===== config.mk =====
export PLATFORM = asap7
export DESIGN_NAME = crc_serial_gen
export DESIGN_NICKNAME = d
export VERILOG_FILES = /design/src/rtl/crc_serial_gen.sv
export SDC_FILE = /design/constraint.sdc
export NUM_CORES = 1
export LEC_CHECK = 0
export ABC_AREA = 1
export ABC_CLOCK_PERIOD_IN_PS = 430
export BUFFER_PORTS_ARGS = -buffer_cell BUFx2_ASAP7_75t_R
export CAP_MARGIN = 20
export CORE_MARGIN = 1
export CORE_UTILIZATION = 30
export CORNER = TC
export CTS_CLUSTER_SIZE = 25
export DETAILED_ROUTE_END_ITERATION = 10
export GPL_TIMING_DRIVEN = 0
export PLACE_DENSITY_LB_ADDON = 0.3
export SLEW_MARGIN = 15
export SYNTH_ARGS = -nofsm -noshare
export SYNTH_HDL_FRONTEND = slang
export SYNTH_SLANG_ARGS = --single-unit

===== constraint.sdc =====
# times in ps, capacitances in fF
create_clock -name clk -period 430 [get_ports clk]
set_input_delay 86 -clock clk [delete_from_list [all_inputs] [get_ports clk]]
set_output_delay 86 -clock clk [all_outputs]
set_load 2 [all_outputs]

===== src/rtl/crc_serial_gen.sv =====
// crc_serial_gen: bit-serial LFSR CRC generator that streams the CRC out LSB first after each frame.
module crc_serial_gen #(
  parameter int                   CRC_WIDTH = 8,
  parameter logic [CRC_WIDTH-1:0] POLY      = CRC_WIDTH'('h44),
  parameter logic [CRC_WIDTH-1:0] SEED      = CRC_WIDTH'('hD8)
) (
  input  logic clk,
  input  logic rst,
  input  logic data_in,
  input  logic data_valid,
  output logic crc_out,
  output logic crc_valid,
  output logic done_tick,
  output logic busy
);
  localparam int CW = $clog2(CRC_WIDTH);
  localparam logic [CW-1:0] LAST = CW'(CRC_WIDTH - 1);
  typedef enum logic [1:0] {IDLE, CALC, OUT, DONE} state_t;
  state_t               state;
  logic [CRC_WIDTH-1:0] lfsr;
  logic [CW-1:0]        count;
  function automatic logic [CRC_WIDTH-1:0] step(input logic [CRC_WIDTH-1:0] l, input logic d);
    logic fb;
    fb = d ^ l[0];
    return {fb, l[CRC_WIDTH-1:1] ^ (POLY[CRC_WIDTH-2:0] & {(CRC_WIDTH-1){fb}})};
  endfunction
  assign busy = state != IDLE;
  always_ff @(posedge clk or posedge rst) begin
    if (rst) begin
      state     <= IDLE;
      lfsr      <= SEED;
      count     <= '0;
      crc_out   <= 1'b0;
      crc_valid <= 1'b0;
      done_tick <= 1'b0;
    end else begin
      done_tick <= 1'b0;
      case (state)
        IDLE: if (data_valid) begin
          lfsr  <= step(SEED, data_in);
          state <= CALC;
        end
        CALC: if (data_valid) lfsr <= step(lfsr, data_in);
        else begin
          state <= OUT;
          count <= '0;
        end
        OUT: begin
          crc_out   <= lfsr[0];
          crc_valid <= 1'b1;
          lfsr      <= lfsr >> 1;
          // clear on the last bit so the counter never wraps
          count     <= (count == LAST) ? '0 : count + CW'(1);
          if (count == LAST) state <= DONE;
        end
        DONE: begin
          crc_valid <= 1'b0;
          crc_out   <= 1'b0;
          done_tick <= 1'b1;
          state     <= IDLE;
        end
        default: state <= IDLE;
      endcase
    end
  end
endmodule


==> impl_metrics.env, run 1 <==
export IMPL_timing_fmax_mhz=3740
export IMPL_reg2reg_depth=6
export IMPL_p_sw_w=0.0000889
export IMPL_worst_slack_ps=162
export IMPL_grt_pass1_vias=723
export IMPL_synth_async_sr_flop_share=1.00
export IMPL_crit_fanout=10
export IMPL_dieWidth_um=8.36
export IMPL_synth_seq_cells=16
export IMPL_ir_drop_uv=3100
export IMPL_finalSetupTns_ps=0
export IMPL_tightestPinTransition_ps=150
export IMPL_totalWireLength_um=185
export IMPL_cts_max_level=1
export IMPL_area_growth_pct=22.5
export IMPL_crit_required_ps=344
export IMPL_p_per_area_nw_per_um2=13600
export IMPL_synthTopCellsByArea="DFFASRHQNx1 50%, OAI22x1 6.0%, OAI21x1 5.8%"
export IMPL_combPwrFrac=0.491
export IMPL_syn_avg_cell_area_um2=0.168
export IMPL_cts_setup_buffers=0
export IMPL_r2r_end="lfsr[6]"
export IMPL_syn_inst=72
export IMPL_port_buffers=7
export IMPL_fin_nets=103
export IMPL_cts_buffers_inserted=3
export IMPL_syn_area_um2=12.1
export IMPL_ys_seq_area_frac=0.500
export IMPL_gp_congestion=0.458
export IMPL_pwr_share_clk=0.100
export IMPL_cts_tree="built"
export IMPL_report_final_slew_viol_count=0
export IMPL_via_per_inst=4.95
export IMPL_yosys_most_used_dff="DFFASRHQNx1"
export IMPL_drv_cap=0
export IMPL_grt_pass1_wl_um=331
export IMPL_synth_cell_types=22
export IMPL_swShare=0.440
export IMPL_synth_top_cell_area_share=0.500
export IMPL_final_hold_viol_count=0
export IMPL_seqPwrFrac=0.409
export IMPL_final_util=0.379
export IMPL_fill_cells=211
export IMPL_startpoint="state[1]"
export IMPL_grt_max_degree=17
export IMPL_wl_per_cell_um=1.29
export IMPL_dpl_hpwl_um=144
export IMPL_worstSetupPathType="flop to output port"
export IMPL_detail_route_antenna_nets=0
export IMPL_status="completed"
export IMPL_cts_sinks=16
export IMPL_fin_crit_sh=0.622
export IMPL_cts_root_buffer="BUFx2"
export IMPL_dieArea_um2=69.9
export IMPL_worstReg2RegStart="state[0]"
export IMPL_p_leak_nw=8.41
export IMPL_initial_utilization=0.309
export IMPL_dr_pass1_iters=2
export IMPL_cts_path_max_buffers=2
export IMPL_core_area_um2=39.2
export IMPL_intPower_w=0.000113
export IMPL_antennaDiodeCount=0
export IMPL_drive_gt1_frac=0.258
export IMPL_drt_iter0_drc=15
export IMPL_vias=708
export IMPL_synth_most_common_cell="DFFASRHQNx1"
export IMPL_ios=8
export IMPL_drc=0
export IMPL_setup_viol=0
export IMPL_route_m4_wl_um=6
export IMPL_wl_m2_um=80
export IMPL_worstPathArrival_ps=182
export IMPL_hold_class="flop to flop"
export IMPL_post_cts_resized=0
export IMPL_grtUsageTotal=0.0384
export IMPL_end_kind="output port"
export IMPL_worstSetupStartpointType="flop"
export IMPL_synthTopCellsByCount="16 x DFFASRHQNx1, 8 x INVx1, 6 x OAI21x1"
export IMPL_clkTransAtPathRegs_ps=28
export IMPL_pre_cts_ws_ps=192
export IMPL_yosys_warnings=1
export IMPL_relSlewSlack=0.530
export IMPL_rsz0062_at_grt="no"
export IMPL_cts_hold_buf=0
export IMPL_gr_total_overflow=0
export IMPL_fin_crit_ps=268
export IMPL_yosys_area_top_type="DFFASRHQNx1"
export IMPL_fin_skew_ps=3.68
export IMPL_rows=23
export IMPL_clk_insertion_delay_late_ps=43
export IMPL_rrSetupSlack_ps=192
export IMPL_die_y_um=8.36
export IMPL_wl_m3_um=90
export IMPL_endpoint="busy"
[how the worst min path moves through the flow]
stage,from,endpoint,slack (ps),depth (start not counted)
floorplan,lfsr[2],lfsr[1],54,1
global placement,count[2],count[2],55,1
global route,count[2],count[2],57,1
detailed placement,count[2],count[2],56,1
CTS,count[2],count[2],55,1
finish,count[2],count[2],55,1
[sequential cells by signal, indices dropped and copies added (netlist names)]
name	count
count	3
crc_out	1
crc_valid	1
done_tick	1
lfsr	8
state	2
[cells in the final DEF (no fill, tap or decap), drive strengths merged]
cell type | netlist | final
AND2 | 3 | 3
AO21 | 2 | 2
AO32 | 1 | 1
AOI21 | 3 | 3
AOI22 | 3 | 3
BUF | 1 | 11
DFFASRHQN | 16 | 16
INV | 12 | 12
NAND2 | 4 | 4
NAND3 | 2 | 2
NOR2 | 7 | 7
OAI21 | 6 | 6
OAI22 | 5 | 5
OR3 | 4 | 4
TIEHI | 1 | 16
XNOR2 | 1 | 1
XOR2 | 1 | 1
[worst max-delay path, stage by stage, from the launching register on]
cell	delay (ps)
DFFASRHQNx1	71
BUFx12f	29
NAND2x1	13
BUFx2	24
[final cells by class]
type	count	area (um2)	share of cell area
clock buffer	3	0.219	0.0147
tie	16	0.700	0.0471
timing repair buffer	7	0.510	0.0343
inverter	12	0.627	0.0422
sequential	16	6.07	0.408
tap	46	1.34	0.0903
multi-input combinational	42	5.13	0.345
buffer	1	0.262	0.0177
[per-stage QoR]
step / hold slack, ps / cells / power [W] / instance area, um2
floorplan: 53.8 / 87 / 0.000170 / 12.8
global placement: 55.2 / 140 / 0.000183 / 14.6
detailed placement: 56.4 / 140 / 0.000185 / 14.6
CTS: 55.3 / 143 / 0.000204 / 14.9
global route: 57.2 / 143 / 0.000212 / 14.9
finish: 55.1 / 143 / 0.000202 / 14.9
[power groups by stage]
stage | Sequential [W] | Clock (W) | Combinational [W]
final | 0.0000826 | 0.0000203 | 0.0000992
after global routing | 0.0000842 | 0.0000222 | 0.000105
after CTS | 0.0000829 | 0.0000208 | 0.000101
after detailed placement | 0.0000843 | 0 | 0.000100
after global placement | 0.0000838 | 0 | 0.0000992
after floorplan | 0.0000820 | 0 | 0.0000883
[routing by layer]
layer,track usage,share of wire,up-vias
M2,0.0892,0.43,405
M1,-,-,272
M6,0,0,0
M7,0,0,-
M3,0.0708,0.49,22
M4,0.0109,0.032,9
M5,0.0191,0.038,0
[logic make-up (layout without fill, tap and decap cells)]
logic type             count (synthesis)  count (layout)  share of synthesized area
AO/OA/AOI/OAI                         20              20                      0.207
XOR/XNOR                               2               2                     0.0264
buffers and inverters                 13              23                     0.0733
flip-flops                            16              16                      0.500
other                                  1              16                    0.00361
AND/OR/NAND/NOR                       20              20                      0.190
Note: power is estimated with default switching activity, not from simulation.
==> inputs of run 2 (changes only) <==
--- a/config.mk
+++ b/config.mk
@@ -5,8 +5,8 @@
 export SDC_FILE = /design/constraint.sdc
 export NUM_CORES = 1
 export LEC_CHECK = 0
-export ABC_AREA = 1
-export ABC_CLOCK_PERIOD_IN_PS = 430
+export ABC_AREA = 0
+export ABC_CLOCK_PERIOD_IN_PS = 229
 export BUFFER_PORTS_ARGS = -buffer_cell BUFx2_ASAP7_75t_R
 export CAP_MARGIN = 20
 export CORE_MARGIN = 1
==> constraint.sdc (replaced) <==
# times in ps, capacitances in fF
create_clock -name clk -period 229 [get_ports clk]
set_input_delay 45.8 -clock clk [delete_from_list [all_inputs] [get_ports clk]]
set_output_delay 45.8 -clock clk [all_outputs]
set_load 2 [all_outputs]
==> impl_metrics.env, run 2 <==
export IMPL_status="completed"
export IMPL_clkTransAtPathRegs_ps=28
export IMPL_path_cells="BUFx6f > NAND2x1 > BUFx2"
export IMPL_m2_usage=0.0930
export IMPL_synth_cell_types=30
export IMPL_core_area_um2=45.9
export IMPL_drt_iter0_drc=5
export IMPL_swShare=0.412
export IMPL_gp_congestion=0.509
export IMPL_intPower_w=0.000277
export IMPL_cts_sinks=16
export IMPL_wl_m3_um=133
export IMPL_cts_buffers_inserted=3
export IMPL_crit_required_ps=183
export IMPL_fin_skew_ps=3.05
export IMPL_via_per_inst=5.25
export IMPL_synthTopCellsByArea="DFFASRHQNx1 43%, OAI21x1 5.8%, NAND2x1 5.6%"
export IMPL_synth_most_common_cell="DFFASRHQNx1"
export IMPL_synth_top_cell_area_share=0.430
export IMPL_cp_slowest_cell="DFFASRHQNx1"
export IMPL_final_cell_mix="16 x DFFASRHQNx1, 16 x TIEHIx1, 10 x BUFx2"
export IMPL_relSlewSlack=0.524
export IMPL_initial_utilization=0.307
export IMPL_p_per_area_nw_per_um2=27100
export IMPL_cts_hold_buf=0
export IMPL_drive_gt1_frac=0.317
export IMPL_fin_crit_ps=216
export IMPL_syn_inst=96
export IMPL_drc=0
export IMPL_die_y_um=8.86
export IMPL_crit_fanout=7
export IMPL_wl_m2_um=97
export IMPL_final_cells=176
export IMPL_reg2reg_depth=4
export IMPL_syn_area_um2=14.1
export IMPL_area_growth_pct=23.4
export IMPL_synth_seq_cells=16
export IMPL_worstPathArrival_ps=171
export IMPL_syn_avg_cell_area_um2=0.147
export IMPL_synth_async_sr_flop_share=1.00
export IMPL_yosys_warnings=1
export IMPL_vias=924
export IMPL_worstSetupStartpointType="flop"
export IMPL_antennaDiodeCount=0
export IMPL_busiest_layer="M2"
export IMPL_setup_viol=0
export IMPL_final_hold_viol_count=0
export IMPL_dieArea_um2=78.4
export IMPL_ir_drop_uv=4630
export IMPL_yosys_area_top_type="DFFASRHQNx1"
export IMPL_dieWidth_um=8.86
export IMPL_dpl_cell_count=167
export IMPL_grt_use_m4=0.0112
export IMPL_wl_per_cell_um=1.44
export IMPL_report_final_slew_viol_count=0
export IMPL_regMostFlops="lfsr"
export IMPL_gr_total_overflow=0
export IMPL_dr_pass1_iters=3
export IMPL_dpl_hpwl_um=180
export IMPL_route_m4_wl_um=14
export IMPL_worstSetupPathType="flop to output port"
export IMPL_largest_register_ffs=8
export IMPL_p_sw_w=0.000194
export IMPL_grt_pass1_wl_um=424
export IMPL_fin_crit_sh=0.945
export IMPL_grt_max_degree=19
export IMPL_port_buffers=6
export IMPL_totalWireLength_um=253
export IMPL_hold_class="input port to async pin"
export IMPL_whs_ps=32.0
export IMPL_cts_path_max_buffers=2
export IMPL_p_leak_nw=10.8
export IMPL_pwr_share_clk=0.083
export IMPL_timing_fmax_mhz=4620
export IMPL_tightestPinTransition_ps=152
export IMPL_detail_route_antenna_nets=0
export IMPL_fin_nets=132
export IMPL_synthTopCellsByCount="16 x DFFASRHQNx1, 9 x INVx1, 9 x NAND2x1"
export IMPL_ys_seq_area_frac=0.430
export IMPL_crit_path_max_incr_delay_ps=68
export IMPL_seqPwrFrac=0.367
export IMPL_rsz0062_at_grt="no"
export IMPL_cts_tree="built"
export IMPL_combPwrFrac=0.550
export IMPL_grt_use_m3=0.0898
export IMPL_yosys_most_used_dff="DFFASRHQNx1"
export IMPL_grtUsageTotal=0.0439
export IMPL_post_cts_resized=0
export IMPL_fill_cells=237
export IMPL_end_kind="output port"
export IMPL_rows=25
export IMPL_reg_top3="lfsr: 8 flops, count: 3 flops, state: 2 flops"
export IMPL_drv_cap=0
export IMPL_grt_pass1_vias=934
export IMPL_cts_max_level=1
export IMPL_cts_root_buffer="BUFx2"
export IMPL_ios=8
export IMPL_clk_insertion_delay_late_ps=43
run 2: cell count changes in the layout (fill, tap and decap cells not counted), sizes merged, moves of 3 or more:
cell   change
NOR2       -3
BUF       +10
OA211      +4
AND3       +3
AO21       +6
NAND2      +5
AOI22      -3
run 2: path summary, 6_finish.rpt:
path / end / from / slack, ps
min in group clk: state[0] / data_valid / 36
setup reg to reg: state[0] / state[1] / 18
max in group asynchronous: lfsr[7] / rst / 126
hold reg to reg: crc_out / crc_out / 57
hold / removal: lfsr[5] / rst / 32
setup / recovery: busy / state[0] / 13
run 2: worst max-delay path: cells and delay by family, from the launching register on:
kind                   cells  cell delay (ps)
DFF                        1               68
buffers and inverters      2               47
and+or+nand+nor            1               10
run 2: routing by layer:
layer	vias to the layer above	part of all wire
M1	367	-
M3	25	0.53
M7	-	0
M4	8	0.055
M5	0	0.032
M6	0	0
M2	524	0.38
run 2: kinds of logic after synthesis:
group	Yosys count	share of synthesized area
and+or+nand+nor	26	0.174
other	1	0.00310
buffers and inverters	17	0.0858
AOI/OAI and AO/OA	33	0.271
xor gates and xnor gates	3	0.0362
DFF	16	0.430
run 2: final cells by class:
| cell class | instances | area (um2) | share of cell area |
|---|---|---|---|
| multi-input combinational | 62 | 6.78 | 0.390 |
| sequential | 16 | 6.07 | 0.349 |
| tap | 50 | 1.46 | 0.0838 |
| timing repair buffer | 13 | 1.05 | 0.0604 |
| tie | 16 | 0.700 | 0.0402 |
| buffer | 5 | 0.598 | 0.0344 |
| inverter | 11 | 0.525 | 0.0302 |
| clock buffer | 3 | 0.219 | 0.0126 |
run 2: repair_timing:
item / 4_1_cts / 5_1_grt
hold endpoints to repair: 0 / 0
setup buffers: 3 / 4
endpoints found under the setup margin: 1 / 1
run 2: power by group through the flow:
stage	Sequential, W	Clock (W)	Combinational [W]
6_report	0.000173	0.0000390	0.000259
5_1_grt	0.000176	0.0000437	0.000272
4_1_cts	0.000173	0.0000407	0.000251
3_5_place_dp	0.000180	0	0.000240
3_3_place_gp	0.000178	0	0.000237
2_1_floorplan	0.000173	0	0.000214
run 2: metrics by stage:
step,setup slack (ps),TNS [ps],util,area (um2),total power [W]
3_3_place_gp,-0.641,-0.641,0.363,16.7,0.000416
6_report,12.6,0,0.379,17.4,0.000471
2_1_floorplan,25.2,0,-,14.8,0.000386
5_1_grt,4.78,0,0.379,17.4,0.000492
3_5_place_dp,-0.931,-0.931,0.363,16.7,0.000420
4_1_cts,5.92,0,0.371,17.0,0.000465
==> inputs of run 3 (changes only) <==
--- a/config.mk
+++ b/config.mk
@@ -10,7 +10,7 @@
 export BUFFER_PORTS_ARGS = -buffer_cell BUFx2_ASAP7_75t_R
 export CAP_MARGIN = 20
 export CORE_MARGIN = 1
-export CORE_UTILIZATION = 30
+export CORE_UTILIZATION = 40
 export CORNER = TC
 export CTS_CLUSTER_SIZE = 25
 export DETAILED_ROUTE_END_ITERATION = 10
==> impl_metrics.env, run 3 (same netlist as run 2, synthesis figures left out) <==
export IMPL_status="completed"
export IMPL_area_growth_pct=19.2
export IMPL_largest_register_ffs=8
export IMPL_final_hold_viol_count=0
export IMPL_relSlewSlack=0.537
export IMPL_totalWireLength_um=223
export IMPL_dpl_cell_count=159
export IMPL_via_per_inst=5.81
export IMPL_drv_cap=0
export IMPL_grt_pass1_wl_um=381
export IMPL_regMostFlops="lfsr"
export IMPL_cts_setup_buffers=3
export IMPL_timing_fmax_mhz=4560
export IMPL_clkTransAtPathRegs_ps=26
export IMPL_drc=0
export IMPL_p_leak_nw=10.3
export IMPL_antennaDiodeCount=0
export IMPL_worstPathArrival_ps=173
export IMPL_cts_tree="built"
export IMPL_hold_class="input port to async pin"
export IMPL_worstSetupStartpointType="flop"
export IMPL_initial_utilization=0.422
export IMPL_gp_congestion=0.458
export IMPL_fin_crit_sh=0.958
export IMPL_place_area_um2=16.4
export IMPL_dr_pass1_iters=2
export IMPL_rows=21
export IMPL_grt_max_degree=19
export IMPL_dieWidth_um=7.94
export IMPL_clk_insertion_delay_late_ps=43
export IMPL_cts_buffers_inserted=3
export IMPL_rrSetupSlack_ps=21
export IMPL_final_cell_mix="16 x DFFASRHQNx1, 16 x TIEHIx1, 10 x BUFx2"
export IMPL_fin_crit_ps=219
export IMPL_vias=953
export IMPL_rsz0062_at_grt="no"
export IMPL_cts_root_buffer="BUFx2"
export IMPL_fin_nets=128
export IMPL_fill_cells=178
export IMPL_worstSetupPathType="flop to output port"
export IMPL_crit_fanout=10
export IMPL_fin_skew_ps=2.98
export IMPL_cts_path_max_buffers=2
export IMPL_cts_sinks=16
export IMPL_core_area_um2=33.4
export IMPL_ir_drop_uv=13500
export IMPL_reg_top3="lfsr: 8 flops, count: 3 flops, state: 2 flops"
export IMPL_end_kind="output port"
export IMPL_drive_gt1_frac=0.295
export IMPL_dieArea_um2=63.0
export IMPL_dpl_hpwl_um=169
export IMPL_die_y_um=7.94
export IMPL_detail_route_antenna_nets=0
export IMPL_stdcell_area_um2=16.8
export IMPL_reg2reg_depth=5
export IMPL_final_util=0.504
export IMPL_grt_pass1_vias=864
export IMPL_cts_max_level=1
export IMPL_report_final_slew_viol_count=0
export IMPL_tightestPinTransition_ps=148
export IMPL_ios=8
export IMPL_grtUsageTotal=0.0489
export IMPL_post_cts_resized=0
export IMPL_drt_iter0_drc=34
export IMPL_final_cells=164
export IMPL_gr_total_overflow=0
export IMPL_r2r_end="lfsr[2]"
export IMPL_setup_viol=0
export IMPL_crit_required_ps=183
export IMPL_cts_hold_buf=0
export IMPL_wl_per_cell_um=1.36
export IMPL_p_per_area_nw_per_um2=27300
export IMPL_worstReg2RegStart="state[1]"
export IMPL_port_buffers=6
==> run 3: cell types whose count changed in the layout (fill, tap and decap cells not counted), sizes merged <==
cell / before / now
BUF: 21 / 17
==> run 3: power by group <==
part | switching [W] | leakage, nW | total (W) | internal, W
Clock | 0.0000246 | 0.205 | 0.0000382 | 0.0000137
Combinational | 0.000120 | 7.46 | 0.000249 | 0.000129
Sequential | 0.0000443 | 2.68 | 0.000172 | 0.000128
==> run 3: through the flow <==
stage / total power (W) / setup TNS (ps) / hold WS [ps] / worst slack (ps)
2_1_floorplan: 0.000386 / 0 / 54.2 / 25.2
3_3_place_gp: 0.000414 / 0 / 56.6 / 0.300
3_5_place_dp: 0.000418 / -0.296 / 58.1 / -0.296
4_1_cts: 0.000461 / 0 / 32.9 / 8.70
5_1_grt: 0.000477 / 0 / 33.8 / 2.28
6_report: 0.000460 / 0 / 32.1 / 9.73
==> run 3: layout make-up <==
class / count / area, um2 / share of cell area
flip-flops and latches: 16 / 6.07 / 0.361
inverters: 11 / 0.525 / 0.0312
multi-input cells: 62 / 6.78 / 0.403
clock buffers: 3 / 0.219 / 0.0130
repair buffers: 9 / 0.700 / 0.0416
tie cells: 16 / 0.700 / 0.0416
plain buffers: 5 / 0.598 / 0.0356
well taps: 42 / 1.22 / 0.0729
==> run 3: worst max path at each step <==
stage | from | to | slack [ps] | cells past startpoint
after global routing | state[0] | busy | 2 | 3
after global placement | state[1] | busy | 0.3 | 4
after CTS | state[0] | busy | 9 | 3
after detailed placement | state[1] | busy | -0.3 | 4
final | state[0] | busy | 10 | 3
after floorplan | state[1] | busy | 25 | 3
==> run 3: routing by layer <==
| metal | vias up | wire (um) | track usage |
|---|---|---|---|
| M3 | 44 | 111 | 0.0962 |
| M1 | 359 | - | - |
| M7 | - | 0 | 0 |
| M5 | 0 | 3 | 0.0136 |
| M2 | 543 | 91 | 0.114 |
| M4 | 7 | 16 | 0.0158 |
| M6 | 0 | 0 | 0 |
==> run 3: worst max-delay path: stages (launching register included) <==
cell and delay [ps]:
DFFASRHQNx1 68, BUFx6f 29, NAND2x1 12, BUFx2 21
